**src/rtl/rv32ima_pkg.sv**
```systemverilog
// rv32ima_pkg: shared RV32IMA widths and types, including the writeback arbiter defaults.
package rv32ima_pkg;
    localparam int REG_W      = 5;
    localparam int WORD_W     = 32;
    localparam int NUM_WB_REQ = 3;
    typedef logic [WORD_W-1:0] word_t;
    typedef logic [REG_W-1:0]  regsel_t;
endpackage

```
**src/rtl/rf_wb_arbiter_rr.sv**
```systemverilog
// rr_arbiter: one-hot grant searching from ptr upward with wrap-around.
// With RF_WB_FIXED_PRIO_EN defined there is no ptr input and the lowest index wins.
module rr_arbiter #(
    parameter int N  = 3,
    parameter int PW = (N > 1) ? $clog2(N) : 1
) (
    input  logic [N-1:0]  req,
`ifndef RF_WB_FIXED_PRIO_EN
    input  logic [PW-1:0] ptr,
`endif
    input  logic          en,
    output logic [N-1:0]  gnt,
    output logic [PW-1:0] idx
);
    int j;
    // Scan from lowest priority to highest so the last hit is the winner.
    always_comb begin
        gnt = '0;
        idx = '0;
        j   = 0;
        for (int k = N - 1; k >= 0; k--) begin
`ifdef RF_WB_FIXED_PRIO_EN
            j = k;
`else
            j = (int'(ptr) + k) % N;
`endif
            if (en && req[j]) begin
                gnt    = '0;
                gnt[j] = 1'b1;
                idx    = j[PW-1:0];
            end
        end
    end
endmodule

```
**src/rtl/rf_wb_arbiter.sv**
```systemverilog
// rf_wb_arbiter: shares the regfile write port among NUM_REQ writeback requesters through one output stage.
// RF_WB_FIXED_PRIO_EN selects fixed lowest-index priority instead of round-robin.
module rf_wb_arbiter
    import rv32ima_pkg::*;
#(
    parameter int NUM_REQ = rv32ima_pkg::NUM_WB_REQ,
    parameter int REG_W   = rv32ima_pkg::REG_W,
    parameter int WORD_W  = rv32ima_pkg::WORD_W
) (
    input  logic                            clk,
    input  logic                            nrst,
    input  logic [NUM_REQ-1:0]              req_valid,
    input  logic [NUM_REQ-1:0][REG_W-1:0]   req_sel,
    input  logic [NUM_REQ-1:0][WORD_W-1:0]  req_dat,
    output logic [NUM_REQ-1:0]              req_ready,
    input  logic                            hold,
    output logic                            wen,
    output logic [REG_W-1:0]                wsel,
    output logic [WORD_W-1:0]               wdat,
    output logic                            pend_valid,
    output logic [REG_W-1:0]                pend_sel
);
    localparam int PW = $clog2(NUM_REQ);

    logic               out_valid_q, out_valid_d;
    logic [REG_W-1:0]   out_sel_q, out_sel_d;
    logic [WORD_W-1:0]  out_dat_q, out_dat_d;
    logic [NUM_REQ-1:0] gnt;
    logic [PW-1:0]      gidx;
    logic               drain, can_accept, hit, load;
`ifndef RF_WB_FIXED_PRIO_EN
    logic [PW-1:0]      rr_ptr_q, rr_ptr_d;
`endif

    assign drain      = out_valid_q & ~hold;
    // Gated by nrst so no handshake can complete while reset is held.
    assign can_accept = (~out_valid_q | ~hold) & nrst;

    rr_arbiter #(.N(NUM_REQ), .PW(PW)) u_arb (
        .req (req_valid),
`ifndef RF_WB_FIXED_PRIO_EN
        .ptr (rr_ptr_q),
`endif
        .en  (can_accept),
        .gnt (gnt),
        .idx (gidx)
    );

    assign req_ready  = gnt;
    assign hit        = |gnt;
    assign load       = hit & (req_sel[gidx] != '0);
    assign wen        = drain;
    assign wsel       = out_sel_q;
    assign wdat       = out_dat_q;
    assign pend_valid = out_valid_q;
    assign pend_sel   = out_sel_q;

    // Writes to x0 complete the handshake but never occupy the stage.
    always_comb begin
        out_valid_d = load | (out_valid_q & ~drain);
        out_sel_d   = load ? req_sel[gidx] : out_sel_q;
        out_dat_d   = load ? req_dat[gidx] : out_dat_q;
`ifndef RF_WB_FIXED_PRIO_EN
        rr_ptr_d    = hit ? ((gidx == PW'(NUM_REQ - 1)) ? '0 : gidx + 1'b1) : rr_ptr_q;
`endif
    end

    always_ff @(posedge clk or negedge nrst) begin
        if (!nrst) begin
            out_valid_q <= 1'b0;
            out_sel_q   <= '0;
            out_dat_q   <= '0;
`ifndef RF_WB_FIXED_PRIO_EN
            rr_ptr_q    <= '0;
`endif
        end else begin
            out_valid_q <= out_valid_d;
            out_sel_q   <= out_sel_d;
            out_dat_q   <= out_dat_d;
`ifndef RF_WB_FIXED_PRIO_EN
            rr_ptr_q    <= rr_ptr_d;
`endif
        end
    end
endmodule

```
**config.mk**
```make
export PLATFORM = asap7
export DESIGN_NAME = rf_wb_arbiter
export DESIGN_NICKNAME = d
export VERILOG_FILES = /design/src/rtl/rv32ima_pkg.sv /design/src/rtl/rf_wb_arbiter_rr.sv /design/src/rtl/rf_wb_arbiter.sv
export SDC_FILE = /design/constraint.sdc
export NUM_CORES = 1
export LEC_CHECK = 0
export ABC_AREA = 0
export BUFFER_PORTS_ARGS = -buffer_cell BUFx3_ASAP7_75t_R
export CORE_UTILIZATION = 45
export CORNER = BC
export DETAILED_ROUTE_END_ITERATION = 8
export GPL_ROUTABILITY_DRIVEN = 0
export MAX_ROUTING_LAYER = M5
export PLACE_DENSITY = 0.79
export SLEW_MARGIN = 20
export SYNTH_ARGS = -nofsm -noshare
export SYNTH_HDL_FRONTEND = slang
export SYNTH_SLANG_ARGS = --single-unit
```
**constraint.sdc**
```tcl
# times in ps, capacitances in fF
create_clock -name clk -period 242 [get_ports clk]
set_clock_uncertainty 20 [all_clocks]
set_input_delay 12.1 -clock clk [delete_from_list [all_inputs] [get_ports clk]]
set_output_delay 12.1 -clock clk [all_outputs]
set_load 0.5 [all_outputs]
```
**asap7_excerpts/config.mk**
```make
# From asap7/config.mk (excerpt)
# A value set with ?= is a default, which the design's own settings replace.
export DONT_USE_CELLS          = *x1p*_ASAP7* *xp*_ASAP7*
export DONT_USE_CELLS          += SDF* ICG*
export MIN_ROUTING_LAYER       ?= M2
export MIN_CLK_ROUTING_LAYER   ?= M4
export MAX_ROUTING_LAYER       ?= M7
```
**asap7_excerpts/tech.lef**
```lef
# From asap7/lef/asap7_tech_1x_201209.lef (excerpt)
LAYER M2
  TYPE ROUTING ;
  DIRECTION HORIZONTAL ;
  WIDTH 0.018 ;
  PITCH 0.045 0.036 ;
END M2
LAYER M3
  TYPE ROUTING ;
  DIRECTION VERTICAL ;
  PITCH 0.036 ;
  WIDTH 0.018 ;
END M3
LAYER M4
  TYPE ROUTING ;
  DIRECTION HORIZONTAL ;
  PITCH 0.048 ;
  WIDTH 0.024 ;
END M4
LAYER M5
  TYPE ROUTING ;
  DIRECTION VERTICAL ;
  PITCH 0.048 ;
  WIDTH 0.024 ;
END M5
LAYER M6
  TYPE ROUTING ;
  DIRECTION HORIZONTAL ;
  PITCH 0.064 ;
  WIDTH 0.032 ;
END M6
LAYER M7
  TYPE ROUTING ;
  DIRECTION VERTICAL ;
  PITCH 0.064 ;
  WIDTH 0.032 ;
  TYPE ROUTING ;
  DIRECTION VERTICAL ;
END M7
# From asap7/lef/asap7sc7p5t_28_R_1x_220121a.lef (excerpt)
SITE asap7sc7p5t
  CLASS CORE ;
  SIZE 0.054 BY 0.270 ;
END asap7sc7p5t
```
**asap7_excerpts/setRC.tcl**
```tcl
# From asap7/setRC.tcl (excerpt)
# Resistance in kohm and capacitance in fF, per um of wire. Final timing uses extracted values instead.
set_layer_rc -layer M2 -resistance 4.62311E-02 -capacitance 1.84542E-01
set_layer_rc -layer M3 -resistance 3.63251E-02 -capacitance 1.53955E-01
set_layer_rc -layer M4 -resistance 2.03083E-02 -capacitance 1.89434E-01
set_layer_rc -layer M5 -resistance 1.93005E-02 -capacitance 1.71593E-01
set_layer_rc -layer M6 -resistance 1.18619E-02 -capacitance 1.76146E-01
set_layer_rc -layer M7 -resistance 1.25311E-02 -capacitance 1.47030E-01
set_wire_rc -signal -resistance 3.23151E-02 -capacitance 1.73323E-01
set_wire_rc -clock -resistance 5.13971E-02 -capacitance 1.44549E-01
```
**asap7_excerpts/cells.lib**
```liberty
/* Parts of the Liberty data used for synthesis and timing (excerpt, values as in the source). It
   holds, for a selection of cell families, the type with the most instances after synthesis (run
   1). Some cells of the worst setup path after layout (run 1) are included. Delay tables are given
   for some arcs of that path. The other tables are samples, cut to their first index points. Units
   and nominal conditions, the same in each file, are given once. Other cells, attributes and tables
   are omitted. */
/* asap7/lib/NLDM/asap7sc7p5t_AO_RVT_FF_nldm_211120.lib.gz */
library (asap7sc7p5t_AO_RVT_FF_nldm_211120) {
  delay_model : table_lookup;
  capacitive_load_unit (1,ff);
  leakage_power_unit : "1pW";
  time_unit : "1ps";
  voltage_unit : "1V";
  nom_temperature : 0;
  nom_voltage : 0.77;
  operating_conditions (PVT_0P77V_0C) {
    process : 1;
    temperature : 0;
    voltage : 0.77;
  }
  cell (AO21x1_ASAP7_75t_R) {
    area : 0.08748;
    leakage_power () {
      value : 82.0151;
    }
    pin (Y) {
      direction : output;
      function : "(A1 * A2) + (B)";
    }
    pin (A1) {
      direction : input;
      capacitance : 0.620008;
    }
    pin (A2) {
      direction : input;
      capacitance : 0.634173;
    }
    pin (B) {
      direction : input;
      capacitance : 0.634463;
    }
  }
}
/* asap7/lib/NLDM/asap7sc7p5t_INVBUF_RVT_FF_nldm_220122.lib.gz */
library (asap7sc7p5t_INVBUF_RVT_FF_nldm_211120) {
  lu_table_template (delay_template_7x7_x1) {
    variable_1 : input_net_transition;
    variable_2 : total_output_net_capacitance;
  }
  cell (BUFx3_ASAP7_75t_R) {
    area : 0.08748;
    pin (Y) {
      direction : output;
      function : "A";
      timing () {
        related_pin : "A";
        timing_sense : positive_unate;
        timing_type : combinational;
        cell_rise (delay_template_7x7_x1) {
          index_1 ("5, 10, 20, 40, 80, 160, 320");
          index_2 ("1.44, 2.88, 5.76, 11.52, 23.04, 46.08, 92.16");
          values ( \
            "11.5991, 13.2707, 16.1685, 21.4832, 31.7658, 52.1587, 92.8633", \
            "13.1278, 14.7776, 17.6644, 22.9715, 33.2555, 53.6453, 94.3518", \
            "15.8255, 17.495, 20.3944, 25.6585, 35.9459, 56.3511, 97.0527", \
            "19.397, 21.1285, 24.0605, 29.4169, 39.6587, 60.0748, 100.767", \
            "24.01, 25.8579, 28.8689, 34.2457, 44.549, 64.9698, 105.804", \
            "29.7434, 31.8028, 35.0564, 40.4207, 50.6544, 71.1613, 111.883", \
            "36.184, 38.5544, 42.1955, 48.0169, 58.3653, 78.6883, 119.356" \
          );
        }
      }
    }
    pin (A) {
      direction : input;
      capacitance : 0.693513;
    }
  }
  cell (INVx1_ASAP7_75t_R) {
    area : 0.04374;
    leakage_power () {
      value : 32.6162;
    }
    pin (Y) {
      direction : output;
      function : "!A";
    }
    pin (A) {
      direction : input;
      capacitance : 0.683716;
    }
  }
}
/* asap7/lib/NLDM/asap7sc7p5t_OA_RVT_FF_nldm_211120.lib.gz */
library (asap7sc7p5t_OA_RVT_FF_nldm_211120) {
  cell (OA211x2_ASAP7_75t_R) {
    area : 0.11664;
    leakage_power () {
      value : 109.87;
    }
    pin (Y) {
      direction : output;
      function : "(A1 * B * C) + (A2 * B * C)";
    }
    pin (A1) {
      direction : input;
      capacitance : 0.541166;
    }
    pin (A2) {
      direction : input;
      capacitance : 0.570419;
    }
    pin (B) {
      direction : input;
      capacitance : 0.437017;
    }
    pin (C) {
      direction : input;
      capacitance : 0.447261;
    }
  }
}
/* asap7/lib/NLDM/asap7sc7p5t_SIMPLE_RVT_FF_nldm_211120.lib.gz */
library (asap7sc7p5t_SIMPLE_RVT_FF_nldm_250407) {
  lu_table_template (delay_template_7x7) {
    variable_1 : input_net_transition;
    variable_2 : total_output_net_capacitance;
  }
  cell (NAND3x2_ASAP7_75t_R) {
    area : 0.2916;
    pin (Y) {
      direction : output;
      function : "(!A) + (!B) + (!C)";
      timing () {
        related_pin : "B";
        timing_sense : negative_unate;
        timing_type : combinational;
        cell_fall (delay_template_7x7) {
          index_1 ("5, 10, 20, 40, 80, 160, 320");
          index_2 ("1.44, 2.88, 5.76, 11.52, 23.04, 46.08, 92.16");
          values ( \
            "6.70384, 8.19739, 11.1113, 16.8611, 28.3065, 51.1328, 96.7746", \
            "7.62916, 9.27644, 12.2287, 17.9945, 29.4363, 52.2965, 97.9232", \
            "8.81468, 10.7152, 14.0935, 20.1133, 31.5997, 54.4493, 100.083", \
            "10.2398, 12.6582, 16.7578, 23.6721, 35.833, 58.747, 104.416", \
            "11.2397, 14.5399, 19.9909, 28.6726, 42.7981, 67.2126, 113.017", \
            "10.6397, 15.2483, 22.676, 34.3928, 52.5112, 81.1263, 130.014", \
            "6.48478, 12.7535, 22.937, 38.9203, 63.1766, 99.9135, 157.82" \
          );
        }
      }
    }
    pin (A) {
      direction : input;
      capacitance : 2.8911;
    }
    pin (B) {
      direction : input;
      capacitance : 2.82094;
    }
    pin (C) {
      direction : input;
      capacitance : 2.6173;
    }
  }
}
/* asap7/lib/NLDM/asap7sc7p5t_SEQ_RVT_FF_nldm_220123.lib */
library (asap7sc7p5t_SEQ_RVT_FF_nldm_220123) {
  power_lut_template (passive_power_template_7x1) {
    variable_1 : input_transition_time;
  }
  cell (DFFASRHQNx1_ASAP7_75t_R) {
    area : 0.37908;
    leakage_power () {
      value : 190.671;
    }
    pin (QN) {
      direction : output;
      function : "IQN";
    }
    pin (CLK) {
      direction : input;
      capacitance : 0.503152;
      internal_power () {
        when : "(!D * !RESETN * !SETN * !QN)";
        rise_power (passive_power_template_7x1) {
          index_1 ("5, 10");
          values ( \
            "0.3345, 0.32966" \
          );
        }
      }
    }
    pin (D) {
      direction : input;
      capacitance : 0.623429;
    }
    pin (RESETN) {
      direction : input;
      capacitance : 0.802909;
    }
    pin (SETN) {
      direction : input;
      capacitance : 1.16446;
    }
    ff (IQN,IQNN) {
      clear : "!SETN";
      clocked_on : "CLK";
      next_state : "!D";
      preset : "!RESETN";
    }
  }
}
```
* Word level (Yosys, flattened, before mapping)
Index checks and enable logic that the tools add are counted.
Storage, ports and cells: flip-flop bits (word level) 40, input port bits 117, output and inout bits 47, word-level logic and storage cells 61
Operators by class: $add $sub $neg 3, div/mod/pow operators 3, $lt $le $gt $ge 7, equality and inequality tests 1, mux-type cells 26, bitwise operators 9, reduce and logical (&&, ||, !) cells 8
Operators with widths (count):
- $ge 32x1->1 const B | 3
- $lt 32x4->1 const B | 3
- $bmux 32 s2 | 1
- $mod 32x3->32 const B | 2
- $mod 3x3->32 const B | 1
- $mux 32 | 1
- $bmux 5 s2 | 1
- $mux 1 | 9
- $mux 3 | 3
- $mux 2 | 4
- $bmux 1 s2 | 3
- $demux 1 s2 | 3
- $logic_and 1x1->1 | 6
- $mux 5 | 1
- $reduce_bool 5->1 | 1
- $and 1x1->1 | 4
- $add 2x1->3 const B | 1
- $add 2x2->3 const B | 1
- $lt 2x3->1 const B | 1
- $not 1->1 | 3
- $reduce_or 3->1 | 1
- $add 2x1->2 const B | 1
- $eq 2x2->1 const B | 1
- $or 1x1->1 | 2

* Logic depth before layout (Yosys ltp)
Gate-level depths: netlist (run 1).
depth after elaboration 14, depth in mapped cells 11, mapped depth without buffers 8

* Cells and area by module
Synthesis (run 1) repeated with hierarchy kept, for this count alone.
Second synthesis, totals: cells, all modules 295, area total of the unflattened synthesis 40.124 sq um
Modules (own cells, without submodules):
- rf_wb_arbiter | instances 1, cells each 279, area an instance 38.695 sq um, seq. area each 15.163 sq um
- rr_arbiter | instances 1, cells each 16, area an instance 1.429 sq um, seq. area each 0.000 sq um

* Least setup slack after synthesis (run 1)
OpenSTA, ideal clock, no wires.
kind register -> register, start point register rr_ptr_q[0], end point register out_dat_q[14], in the netlist wdat[14], setup time 14.6 ps, arrival time 232.5 ps, data required time 207.4 ps, setup slack -25.1 ps, stages on the path, launching flop included 11, buffers on the path 3, period minus slack after synthesis 267.1 ps, cell sequence DFFASRHQNx1 INVx1 AND3x2 OAI21x1 BUFx4f NOR2x2 OAI22x1 OAI21x1 BUFx6f BUFx4f AO21x2
Between the ends: cells in the longest elaborated chain, start to end 13, elaborated cells on any way between the ends 45, those cells by class 2 x add/sub; 3 x div; 6 x order compare; 25 x mux; 1 x bitwise; 8 x reduce/logical
RTL lines:
- from (decl) | RTL line rf_wb_arbiter.sv:32 | logic [PW-1:0] rr_ptr_q, rr_ptr_d;
- from (signal assigned) | RTL line rf_wb_arbiter.sv:81 | rr_ptr_q <= rr_ptr_d;
- parallel branches: the longest is 13 deep, another holds $mod 32x3->32
- to (signal assigned) | RTL line rf_wb_arbiter.sv:79 | out_dat_q <= out_dat_d;
- to (decl) | RTL line rf_wb_arbiter.sv:27 | logic [WORD_W-1:0] out_dat_q, out_dat_d;
Several ways; the timed one is not identified. The select of a mux whose other input is x is not followed. A chain may end at the register's enable or synchronous reset.

* Worst setup path in the final report (run 1)
start point register rr_ptr_q[0], end point register out_dat_q[16], in the netlist wdat[16]
Same word-level chain as after synthesis.

* Cells and area after synthesis (run 1), for the excerpt's cell types
Instances and area:
- AO21x1 | count 82, area 7.173 sq um
- INVx1 | count 51, area 2.231 sq um
- DFFASRHQNx1 | count 40, area 15.163 sq um
- OA211x2 | count 38, area 4.432 sq um
- BUFx3 | count 7, area 0.612 sq um
- types not in the excerpt (26) | count 168, area 16.927 sq um
- total | count 386, area 46.539 sq um

* Slew, load and delay along the final worst setup path (run 1)
With extracted wires. A load is pins plus wire; the timer also models wire resistance, so a delay can differ from the table's value at that load.
Launch: kind register -> register, clock arrival at the launching flip-flop 39.8 ps
Arc by arc:
- DFFASRHQNx1 | pins CLK to QN, edges rise to fall, input wire delay 0.0 ps, input slew 28.8 ps, fanout 3, output load 4.21 fF, arc delay 57.1 ps, arrival at the output 96.9 ps
- NAND2x1 | pins A to Y, edges fall to rise, input wire delay 0.6 ps, input slew 35.2 ps, fanout 3, output load 2.60 fF, arc delay 22.3 ps, arrival at the output 119.8 ps
- AO21x2 | pins A1 to Y, edges rise to rise, input wire delay 0.3 ps, input slew 26.1 ps, fanout 4, output load 3.98 fF, arc delay 22.5 ps, arrival at the output 142.6 ps
- BUFx6f | pins A to Y, edges rise to rise, input wire delay 0.2 ps, input slew 16.6 ps, fanout 4, output load 5.34 fF, arc delay 15.6 ps, arrival at the output 158.5 ps
- AO31x2 | pins A1 to Y, edges rise to rise, input wire delay 0.7 ps, input slew 9.4 ps, fanout 2, output load 2.17 fF, arc delay 17.8 ps, arrival at the output 177.0 ps
- AO31x2 | pins A3 to Y, edges rise to rise, input wire delay 0.3 ps, input slew 12.0 ps, fanout 1, output load 2.97 fF, arc delay 19.4 ps, arrival at the output 196.6 ps
- NAND3x2 | pins B to Y, edges rise to fall, input wire delay 0.3 ps, input slew 14.4 ps, fanout 3, output load 4.81 fF, arc delay 11.7 ps, arrival at the output 208.7 ps
- OAI21x1 | pins A1 to Y, edges fall to rise, input wire delay 0.9 ps, input slew 17.8 ps, fanout 3, output load 4.18 fF, arc delay 20.5 ps, arrival at the output 230.1 ps
- BUFx3 | pins A to Y, edges rise to rise, input wire delay 0.3 ps, input slew 31.8 ps, fanout 10, output load 7.91 fF, arc delay 24.2 ps, arrival at the output 254.6 ps
- AO21x2 | pins A1 to Y, edges rise to rise, input wire delay 0.8 ps, input slew 20.1 ps, fanout 1, output load 0.81 fF, arc delay 16.6 ps, arrival at the output 272.0 ps
At the end point: arrival time 272.1 ps, data required time 248.8 ps, setup slack -23.3 ps

==> results by group, run 1 <==
Final layout
  – Most frequent cells in the layout: BUFx3 (199), AO21x1 (81), INVx1 (49), DFFASRHQNx1 (40), TIEHIx1 (40)
  – NumNets Final: 729
  – Fillers: 589
  – Multi-input logic area: 25.4 um2
  – Number of diodes: 0
  – Area Overhead vs Synth: 45.2%
  – Seq. cell area: 15.2 um2
  – Commonest non-fill, non-tap cell in the layout: BUFx3
  – Share of cells above drive strength 1: 55.1%

Clock tree
  – CTS root buffer: BUFx2
  – Skew-Pair Late Insertion Delay: 40 ps
  – Clk slew on worst S/H paths: 29 ps
  – CTS Sinks: 40
  – Cts bufs inserted: 5
  – Max H-tree Level: 2
  – CTS tree: done
  – Clock buffer depth: 2

Critical path
  – CP max FO: 10
  – Flop2flop setup slack: -23 ps
  – R2r endpoint: wdat[16]$_DFFE_PN0P_
  – Critical Path Source Type: register
  – CP endpoint kind: register
  – RR Startpoint: rr_ptr_q[0]$_DFFE_PN0P_
  – CP required: 249 ps
  – R2R depth: 9
  – Critical path arrival: 272 ps
  – CP Class: reg -> reg

STA
  – Fin. Hold Viols: 0
  – Setup violators final: 39
  – Final min period: 265 ps
  – RSZ-0062 raised after global routing: true
  – Hold Slack: 2.74 ps
  – Fin worst setup slack: -23.3 ps
  – Slew headroom: 69.3%
  – Setup TNS: -769 ps
  – Pins Over Slew Limit: 0
  – Worst-margin pin slew: 98.3 ps
  – F_max: 3.77 GHz
  – Tcrit/Tclk final: 110%

Routing
  – WL M4: 184 um
  – Top layer in use: M5
  – Antenna Nets Post-Route: 0
  – Drt drc: 0
  – Wire length per cell: 1.98 um
  – Via Count: 4624
  – WL M2: 469 um
  – M3 wire length: 631 um
  – Pre-antenna DRT Iters: 4
  – Vias per cell: 6.73
  – Total Wirelength: 1360 um
  – Initial DRC count: 122

Status
  – Outcome: finished with violations
  – Failing checks: setup timing

Pwr
  – Peak VDD IR: 6.76 mV
  – Power per Cell Area: 24500 nW/um2
  – Leak Pwr: 38.3 nW

Logic synthesis
  – Synth top area share: 32.6%
  – Mean Syn Cell Area: 0.121 um2
  – Main area contributors after synthesis: DFFASRHQNx1 (33%), AO21x1 (15%), OA211x2 (9.5%), AND4x1 (7.7%), AND2x2 (6.2%)
  – Post-synthesis sequential area ratio: 32.6%
  – Warnings from Yosys: 1
  – Flops & latches, synth: 40
  – Mapped Area: 46.5 um2
  – Yosys cell types: 31
  – Post-synth top area cell: DFFASRHQNx1
  – Mapped Cells: 386

Floorplanning
  – Row cnt: 37
  – I/O Pins: 164
  – Core box area: 101 um2
  – Die height: 12.2 um
  – Die W: 12.2 um
  – Die ar.: 148 um2
  – Starting Density: 46.1%

Worst hold path
  – Hold crit path type: in -> reg
  – Hold Startpoint: req_sel[11]
  – Worst Hold Path EP: pend_sel[1]$_DFFE_PN0P_
  – Worst hold stages: 6

Global routing
  – GRT overflow: 0
  – Global-route wire length before repair: 2170 um
  – Total GRT Usage: 14.5%
  – Number of global-route vias before repair: 4545
  – Pin count of the biggest net entering global routing: 40

Placed design
  – Post-DP HPWL: 1060 um
  – Pre-CTS setup slack: -22.9 ps
  – # port buffers: 163

Job
  – Max_cap viols: 0
-- cell usage after synthesis, drive strengths merged --
master / n
TIEHI: 1
OR4: 3
AOI21: 1
AO22: 5
OR3: 2
AND2: 33
NAND2: 3
DFFASRHQN: 40
AO21: 97
OAI22: 2
OR2: 1
AO31: 6
AND3: 4
OA21: 1
BUF: 44
AOI211: 1
INV: 54
AND4: 35
NAND3: 1
OA211: 38
AOI221: 1
NOR2: 8
OAI21: 5
-- registers in the layout, summed over array words and instances, names as in the netlist --
| signal | cells |
|---|---|
| rr_ptr_q | 2 |
| wdat | 32 |
| pend_sel | 5 |
| pend_valid | 1 |
-- power by group --
group | leakage, nW | total [W] | switching [W] | internal [W]
combinational | 33.2 | 0.00106 | 0.000459 | 0.000602
sequential | 4.56 | 0.000458 | 0.0000426 | 0.000415
clock | 0.478 | 0.000138 | 0.0000835 | 0.0000546
-- kinds of logic (layout without fill, tap and decap cells) --
logic type             Yosys count  after routing  synth area share (%)
buffers and inverters           98            286                  13.1
and+or+nand+nor                 90             90                  18.4
AOI/OAI and AO/OA              157            157                  35.8
other                            1             40                0.0940
DFF                             40             40                  32.6
-- critical path, stage by stage (launching register included) --
cell and delay [ps]:
DFFASRHQNx1 57, NAND2x1 22, AO21x2 22, BUFx6f 16, AO31x2 18, AO31x2 19, NAND3x2 12, OAI21x1 21
BUFx3 24, AO21x2 17
-- per-layer routing --
layer | global-route usage [%] | up-vias
M5 | 3.37 | 0
M7 | - | -
M3 | 22.3 | 385
M4 | 3.48 | 89
M2 | 25.3 | 2387
M1 | - | 1763
M6 | - | 0
-- area by class of cell --
| cell class | count | area share (%) |
|---|---|---|
| timing repair buffer | 224 | 29.5 |
| inverter | 54 | 3.65 |
| tap | 74 | 3.19 |
| tie | 40 | 2.59 |
| clock inverter | 1 | 0.129 |
| sequential | 40 | 22.4 |
| clock buffer | 7 | 0.906 |
| multi-input combinational | 247 | 37.6 |
-- timing repair --
action | in CTS | in global routing
hold endpoints to repair | 45 | 0
gates cloned | 0 | 1
hold buffers | 15 | 0
setup buffers | 1 | 1
resized for setup | 5 | 3
pin swaps | 3 | 8
endpoints found under the setup margin | 38 | 40
-- worst max path at each step --
| stage | from | end | slack (ps) | cells past startpoint |
|---|---|---|---|---|
| 3_5_place_dp | rr_ptr_q[0]$_DFFE_PN0P_ | pend_sel[3]$_DFFE_PN0P_ | -23 | 9 |
| 6_report | rr_ptr_q[0]$_DFFE_PN0P_ | wdat[16]$_DFFE_PN0P_ | -23 | 9 |
| 3_3_place_gp | rr_ptr_q[0]$_DFFE_PN0P_ | pend_sel[0]$_DFFE_PN0P_ | -19 | 9 |
| 4_1_cts | rr_ptr_q[0]$_DFFE_PN0P_ | pend_sel[3]$_DFFE_PN0P_ | -21 | 8 |
| 2_1_floorplan | rr_ptr_q[0]$_DFFE_PN0P_ | wdat[10]$_DFFE_PN0P_ | -17 | 10 |
| 5_1_grt | rr_ptr_q[0]$_DFFE_PN0P_ | wdat[13]$_DFFE_PN0P_ | -29 | 9 |
-- per-stage QoR --
step	area [um2]	cells	power, W	util [%]
after floorplan	48.3	425	0.00114	-
after global placement	65.3	661	0.00149	64.7
after detailed placement	65.3	661	0.00150	64.7
after CTS	67.4	685	0.00165	66.8
after global routing	67.6	687	0.00172	67.0
final	67.6	687	0.00166	67.0
Power figures use the tool's default switching activity.
==> inputs of run 2 (changes only) <==
--- a/config.mk
+++ b/config.mk
@@ -7,6 +7,7 @@
 export LEC_CHECK = 0
 export ABC_AREA = 0
 export BUFFER_PORTS_ARGS = -buffer_cell BUFx3_ASAP7_75t_R
+export CORE_ASPECT_RATIO = 0.5
 export CORE_UTILIZATION = 45
 export CORNER = BC
 export DETAILED_ROUTE_END_ITERATION = 8
==> run 2 against run 1 <==
Power increased by 2.1%. Global-route usage down 0.88 points. Final cell count is 2.0% lower. The flow still finishes with violations (setup timing). Combinational power hardly changed. Non-clock buffer count is 8 higher. Clock power grew 25%. Fmax grew 2.2%. Register-to-register slack gained 6 ps. Wire length is 3.3% lower. Largest power group unchanged. Sequential power about the same.
==> results by group, run 2 (synthesized netlist as in run 1, its figures left out) <==
Critical path
  – CP endpoint kind: register
  – Critical Path Source Type: register
  – Critical path arrival: 270 ps
  – CP max FO: 10
  – CP Class: reg -> reg
  – CP required: 253 ps

Global routing
  – Pin count of the biggest net entering global routing: 35
  – GRT overflow: 0
  – Total GRT Usage: 13.6%
  – Global-route wire length before repair: 2050 um
  – Number of global-route vias before repair: 4443

Routing
  – Via Count: 4614
  – Total Wirelength: 1310 um
  – Pre-antenna DRT Iters: 4
  – WL M2: 444 um
  – Drt drc: 0
  – WL M4: 133 um
  – Initial DRC count: 101
  – Wire length per cell: 1.95 um
  – Top layer in use: M5
  – Antenna Nets Post-Route: 0
  – Vias per cell: 6.86
  – M3 wire length: 581 um

STA
  – Fin worst setup slack: -17.6 ps
  – Pins Over Slew Limit: 0
  – Setup TNS: -596 ps
  – Worst-margin pin slew: 85.8 ps
  – RSZ-0062 raised after global routing: true
  – Fin. Hold Viols: 0
  – Tcrit/Tclk final: 107%
  – Slew headroom: 73.2%
  – Final min period: 260 ps
  – Setup violators final: 38
  – F_max: 3.85 GHz

Floorplanning
  – Die ar.: 151 um2
  – Row cnt: 26
  – Die W: 16.4 um
  – Starting Density: 46.3%
  – I/O Pins: 164
  – Core box area: 100 um2
  – Die height: 9.19 um

Status
  – Outcome: finished with violations
  – Failing checks: setup timing

Placed design
  – # port buffers: 163
  – Post-DP HPWL: 1020 um
  – Area of placed instances: 65.1 um2

Worst hold path
  – Hold crit path type: in -> reg

Final layout
  – Most frequent cells in the layout: BUFx3 (206), AO21x1 (81), INVx1 (50), DFFASRHQNx1 (40), TIEHIx1 (40)
  – NumNets Final: 737
  – Multi-input logic area: 25.5 um2
  – Share of cells above drive strength 1: 55.4%
  – Final Instance Area: 67.9 um2
  – Seq. cell area: 15.2 um2
  – Fillers: 602
  – Final core occ: 67.6%
  – Number of flip-flops in the largest register: 32
  – Commonest non-fill, non-tap cell in the layout: BUFx3
  – Area Overhead vs Synth: 45.8%
  – Number of diodes: 0

Clock tree
  – Clk slew on worst S/H paths: 20 ps
  – Cts bufs inserted: 5
  – CTS root buffer: BUFx4
  – CTS Sinks: 40
  – CTS tree: done
  – Skew-Pair Late Insertion Delay: 43 ps
  – Clock buffer depth: 2
  – Max H-tree Level: 2

Pwr
  – Total power: 0.00169 W
  – Leak Pwr: 39.0 nW
  – Power per Cell Area: 24900 nW/um2
  – Peak VDD IR: 7.63 mV

Job
  – Max_cap viols: 0
## run 2: repair_timing
| item | 4_1_cts | 5_1_grt |
|---|---|---|
| gates resized for setup | 8 | 2 |
| pin swaps | 2 | 4 |
| setup buffers | 1 | 1 |
| cloned | 1 | 1 |
| hold buffers | 16 | 0 |
| hold endpoints to repair | 48 | 0 |
| endpoints found under the setup margin | 39 | 40 |
## run 2: cell type report
cell class / count / area share [%]
clock buffers: 7 / 1.20
tie cells: 40 / 2.58
multi-input cells: 247 / 37.6
repair buffers: 232 / 30.3
inverters: 54 / 3.61
flip-flops and latches: 40 / 22.3
clock inverters: 1 / 0.107
well taps: 52 / 2.23
## run 2: per-stage QoR
stage	worst slack, ps	std cells	hold slack, ps
2_1_floorplan	-16.7	425	-24.8
3_3_place_gp	-16.7	645	6.60
3_5_place_dp	-20.7	645	6.87
4_1_cts	-15.0	671	1.26
5_1_grt	-23.9	673	1.72
6_report	-17.6	673	0.120
## run 2: worst paths after layout
path	startpoint	endpoint	slack, ps	cells past startpoint
max	rr_ptr_q[0]$_DFFE_PN0P_	wdat[31]$_DFFE_PN0P_	-18	9
min	req_sel[7]	pend_sel[2]$_DFFE_PN0P_	0.1	6
max reg2reg	rr_ptr_q[0]$_DFFE_PN0P_	wdat[31]$_DFFE_PN0P_	-18	9
min reg2reg	wdat[7]$_DFFE_PN0P_	wdat[7]$_DFFE_PN0P_	27	2
max in group asynchronous	nrst	wdat[8]$_DFFE_PN0P_	167	5
min in group asynchronous	nrst	pend_sel[1]$_DFFE_PN0P_	5	6
## run 2: layer usage
metal / vias to the layer above / GRT usage [%]
M7: - / -
M6: 0 / -
M5: 0 / 7.33
M4: 142 / 2.73
M3: 365 / 19.2
M2: 2328 / 22.4
M1: 1779 / -
## run 2: critical path, stage by stage (launching register included)
cell and delay (ps):
DFFASRHQNx1 54, INVx2 12, AND3x4 22, OAI21x1 20, BUFx3 21, AO31x2 20
NAND3x2 13, OAI21x1 21, BUFx3 25, AO21x1 17
## run 2: power breakdown
group          internal [W]  total, W  leakage [nW]  switching, W
logic              0.000609   0.00106          33.7      0.000450
registers          0.000416  0.000460          4.56     0.0000438
clock network     0.0000849  0.000173         0.701     0.0000876
total               0.00111   0.00169          39.0      0.000582
==> inputs of run 3 (changes only) <==
--- a/config.mk
+++ b/config.mk
@@ -6,10 +6,12 @@
 export NUM_CORES = 1
 export LEC_CHECK = 0
 export ABC_AREA = 0
+export ABC_CLOCK_PERIOD_IN_PS = 242
 export BUFFER_PORTS_ARGS = -buffer_cell BUFx3_ASAP7_75t_R
 export CORE_ASPECT_RATIO = 0.5
 export CORE_UTILIZATION = 45
 export CORNER = BC
+export CTS_BUF_LIST = BUFx4_ASAP7_75t_R
 export DETAILED_ROUTE_END_ITERATION = 8
 export GPL_ROUTABILITY_DRIVEN = 0
 export MAX_ROUTING_LAYER = M5
==> run 3 against run 2 <==
The run still ends with setup timing unresolved. Largest power group unchanged. Sequential share of layout area about the same. Core utilization decreased by 0.15 points. Wire length about the same. Global-route usage about the same. Clock-buffer cell count decreased by 1.
==> results by group, run 3 (synthesized netlist as in run 1, its figures left out) <==
Clock tree
  – CTS tree: done
  – CTS root buffer: BUFx4
  – Cts bufs inserted: 5
  – CTS Sinks: 40
  – Clk slew on worst S/H paths: 19 ps
  – Max H-tree Level: 2
  – Clock buffer depth: 2
  – Skew-Pair Late Insertion Delay: 43 ps

Global routing
  – Total GRT Usage: 13.6%
  – Number of global-route vias before repair: 4424
  – Pin count of the biggest net entering global routing: 35
  – GRT overflow: 0
  – Global-route wire length before repair: 2040 um

Pwr
  – Internal power: 0.00109 W
  – Reg power frac: 27.5%
  – Clock network fraction of total power: 9.0%
  – Sw Ratio: 34.8%
  – Combinational share of power: 63.5%
  – Power per Cell Area: 24600 nW/um2
  – Leak Pwr: 38.8 nW
  – Peak VDD IR: 7.55 mV
  – Sw Pwr: 0.000581 W

Floorplanning
  – I/O Pins: 164
  – Core box area: 100 um2
  – Die W: 16.4 um
  – Starting Density: 46.3%
  – Row cnt: 26
  – Die height: 9.19 um
  – Die ar.: 151 um2

Status
  – Outcome: finished with violations
  – Failing checks: setup timing

Critical path
  – RR Startpoint: rr_ptr_q[0]$_DFFE_PN0P_
  – CP max FO: 11
  – Critical Path Source Type: register
  – CP required: 251 ps
  – Critical path arrival: 268 ps
  – CP endpoint kind: register
  – CP Class: reg -> reg
  – CP startpoint: rr_ptr_q[0]$_DFFE_PN0P_

Worst hold path
  – Hold Startpoint: req_sel[7]
  – Hold crit path type: in -> reg

Final layout
  – Seq. cell area: 15.2 um2
  – Number of flip-flops in the largest register: 32
  – Most frequent cells in the layout: BUFx3 (206), AO21x1 (81), INVx1 (50), DFFASRHQNx1 (40), TIEHIx1 (40)
  – Number of diodes: 0
  – Share of cells above drive strength 1: 55.4%
  – Area Overhead vs Synth: 45.5%
  – Final core occ: 67.4%
  – NumNets Final: 737
  – Multi-input logic area: 25.5 um2
  – Commonest non-fill, non-tap cell in the layout: BUFx3
  – Fillers: 603

Job
  – Max_cap viols: 0

Routing
  – Initial DRC count: 127
  – Total Wirelength: 1310 um
  – Drt drc: 0
  – Via Count: 4624
  – Pre-antenna DRT Iters: 4
  – Antenna Nets Post-Route: 0
  – Wire length per cell: 1.95 um
  – Vias per cell: 6.87

STA
  – Worst-margin pin slew: 89.3 ps
  – Tcrit/Tclk final: 107%
  – Setup violators final: 38
  – RSZ-0062 raised after global routing: true
  – Pins Over Slew Limit: 0
  – Fin worst setup slack: -16.8 ps
  – Slew headroom: 72.1%
  – Fin. Hold Viols: 0
  – Setup TNS: -579 ps
  – Final min period: 259 ps
  – F_max: 3.86 GHz

Placed design
  – # port buffers: 163
  – Post-DP HPWL: 1020 um
run 3: metal layers:
layer | GRT usage, % | vias up | part of all wire (%) | routed length [um]
M2 | 22.4 | 2346 | 34 | 450
M4 | 2.73 | 140 | 10 | 132
M6 | - | 0 | 0 | 0
M3 | 19.1 | 359 | 44 | 580
M5 | 7.31 | 0 | 11 | 151
M7 | - | - | 0 | 0
M1 | - | 1779 | - | -
run 3: timing repair:
action	CTS	global route
setup buffers	1	1
gates cloned	1	1
setup endpoints to repair	39	40
hold buffers	16	0
hold endpoints to repair	48	0
pin swaps	2	6
resized for setup	8	2
run 3: power by group through the flow:
stage / logic [W] / registers, W / clock network (W)
after CTS: 0.00106 / 0.000460 / 0.000150
after global placement: 0.00103 / 0.000465 / 0
after floorplan: 0.000679 / 0.000458 / 0
after detailed placement: 0.00103 / 0.000467 / 0
after global routing: 0.00110 / 0.000464 / 0.000157
final: 0.00106 / 0.000460 / 0.000150
run 3: critical path, stage by stage, from the launching register on:
cell	delay [ps]
DFFASRHQNx1	54
NAND2x1	21
AOI21x1	11
BUFx3	16
OR4x1	29
AO31x2	19
NAND3x2	19
BUFx6f	19
OA211x2	21
AO21x2	12
run 3: path summary, 6_finish.rpt:
| check | slack [ps] | cells past startpoint | to |
|---|---|---|---|
| max in group asynchronous | 166 | 5 | wdat[8]$_DFFE_PN0P_ |
| min in group asynchronous | 6 | 6 | pend_sel[1]$_DFFE_PN0P_ |
| setup reg to reg | -17 | 9 | wdat[18]$_DFFE_PN0P_ |
| setup / recovery | -17 | 9 | wdat[18]$_DFFE_PN0P_ |
| hold reg to reg | 27 | 2 | wdat[7]$_DFFE_PN0P_ |
| hold / removal | 1 | 6 | pend_sel[2]$_DFFE_PN0P_ |
run 3: through the flow:
step | std cells | setup slack, ps | power, W | instance area [um2] | hold slack (ps)
after floorplan | 425 | -16.7 | 0.00114 | 48.3 | -24.8
after global placement | 645 | -16.7 | 0.00149 | 65.1 | 6.60
after detailed placement | 645 | -20.7 | 0.00150 | 65.1 | 6.87
after CTS | 671 | -14.9 | 0.00167 | 67.5 | 1.28
after global routing | 673 | -23.5 | 0.00173 | 67.7 | 2.10
final | 673 | -16.8 | 0.00167 | 67.7 | 1.00
run 3: layout make-up:
type / count / area share (%)
Sequential cell: 40 / 22.4
Inverter: 54 / 3.62
Multi-Input combinational cell: 247 / 37.7
Timing Repair Buffer: 232 / 30.4
Tap cell: 52 / 2.24
Clock inverter: 2 / 0.194
Clock buffer: 6 / 0.904
Tie cell: 40 / 2.58
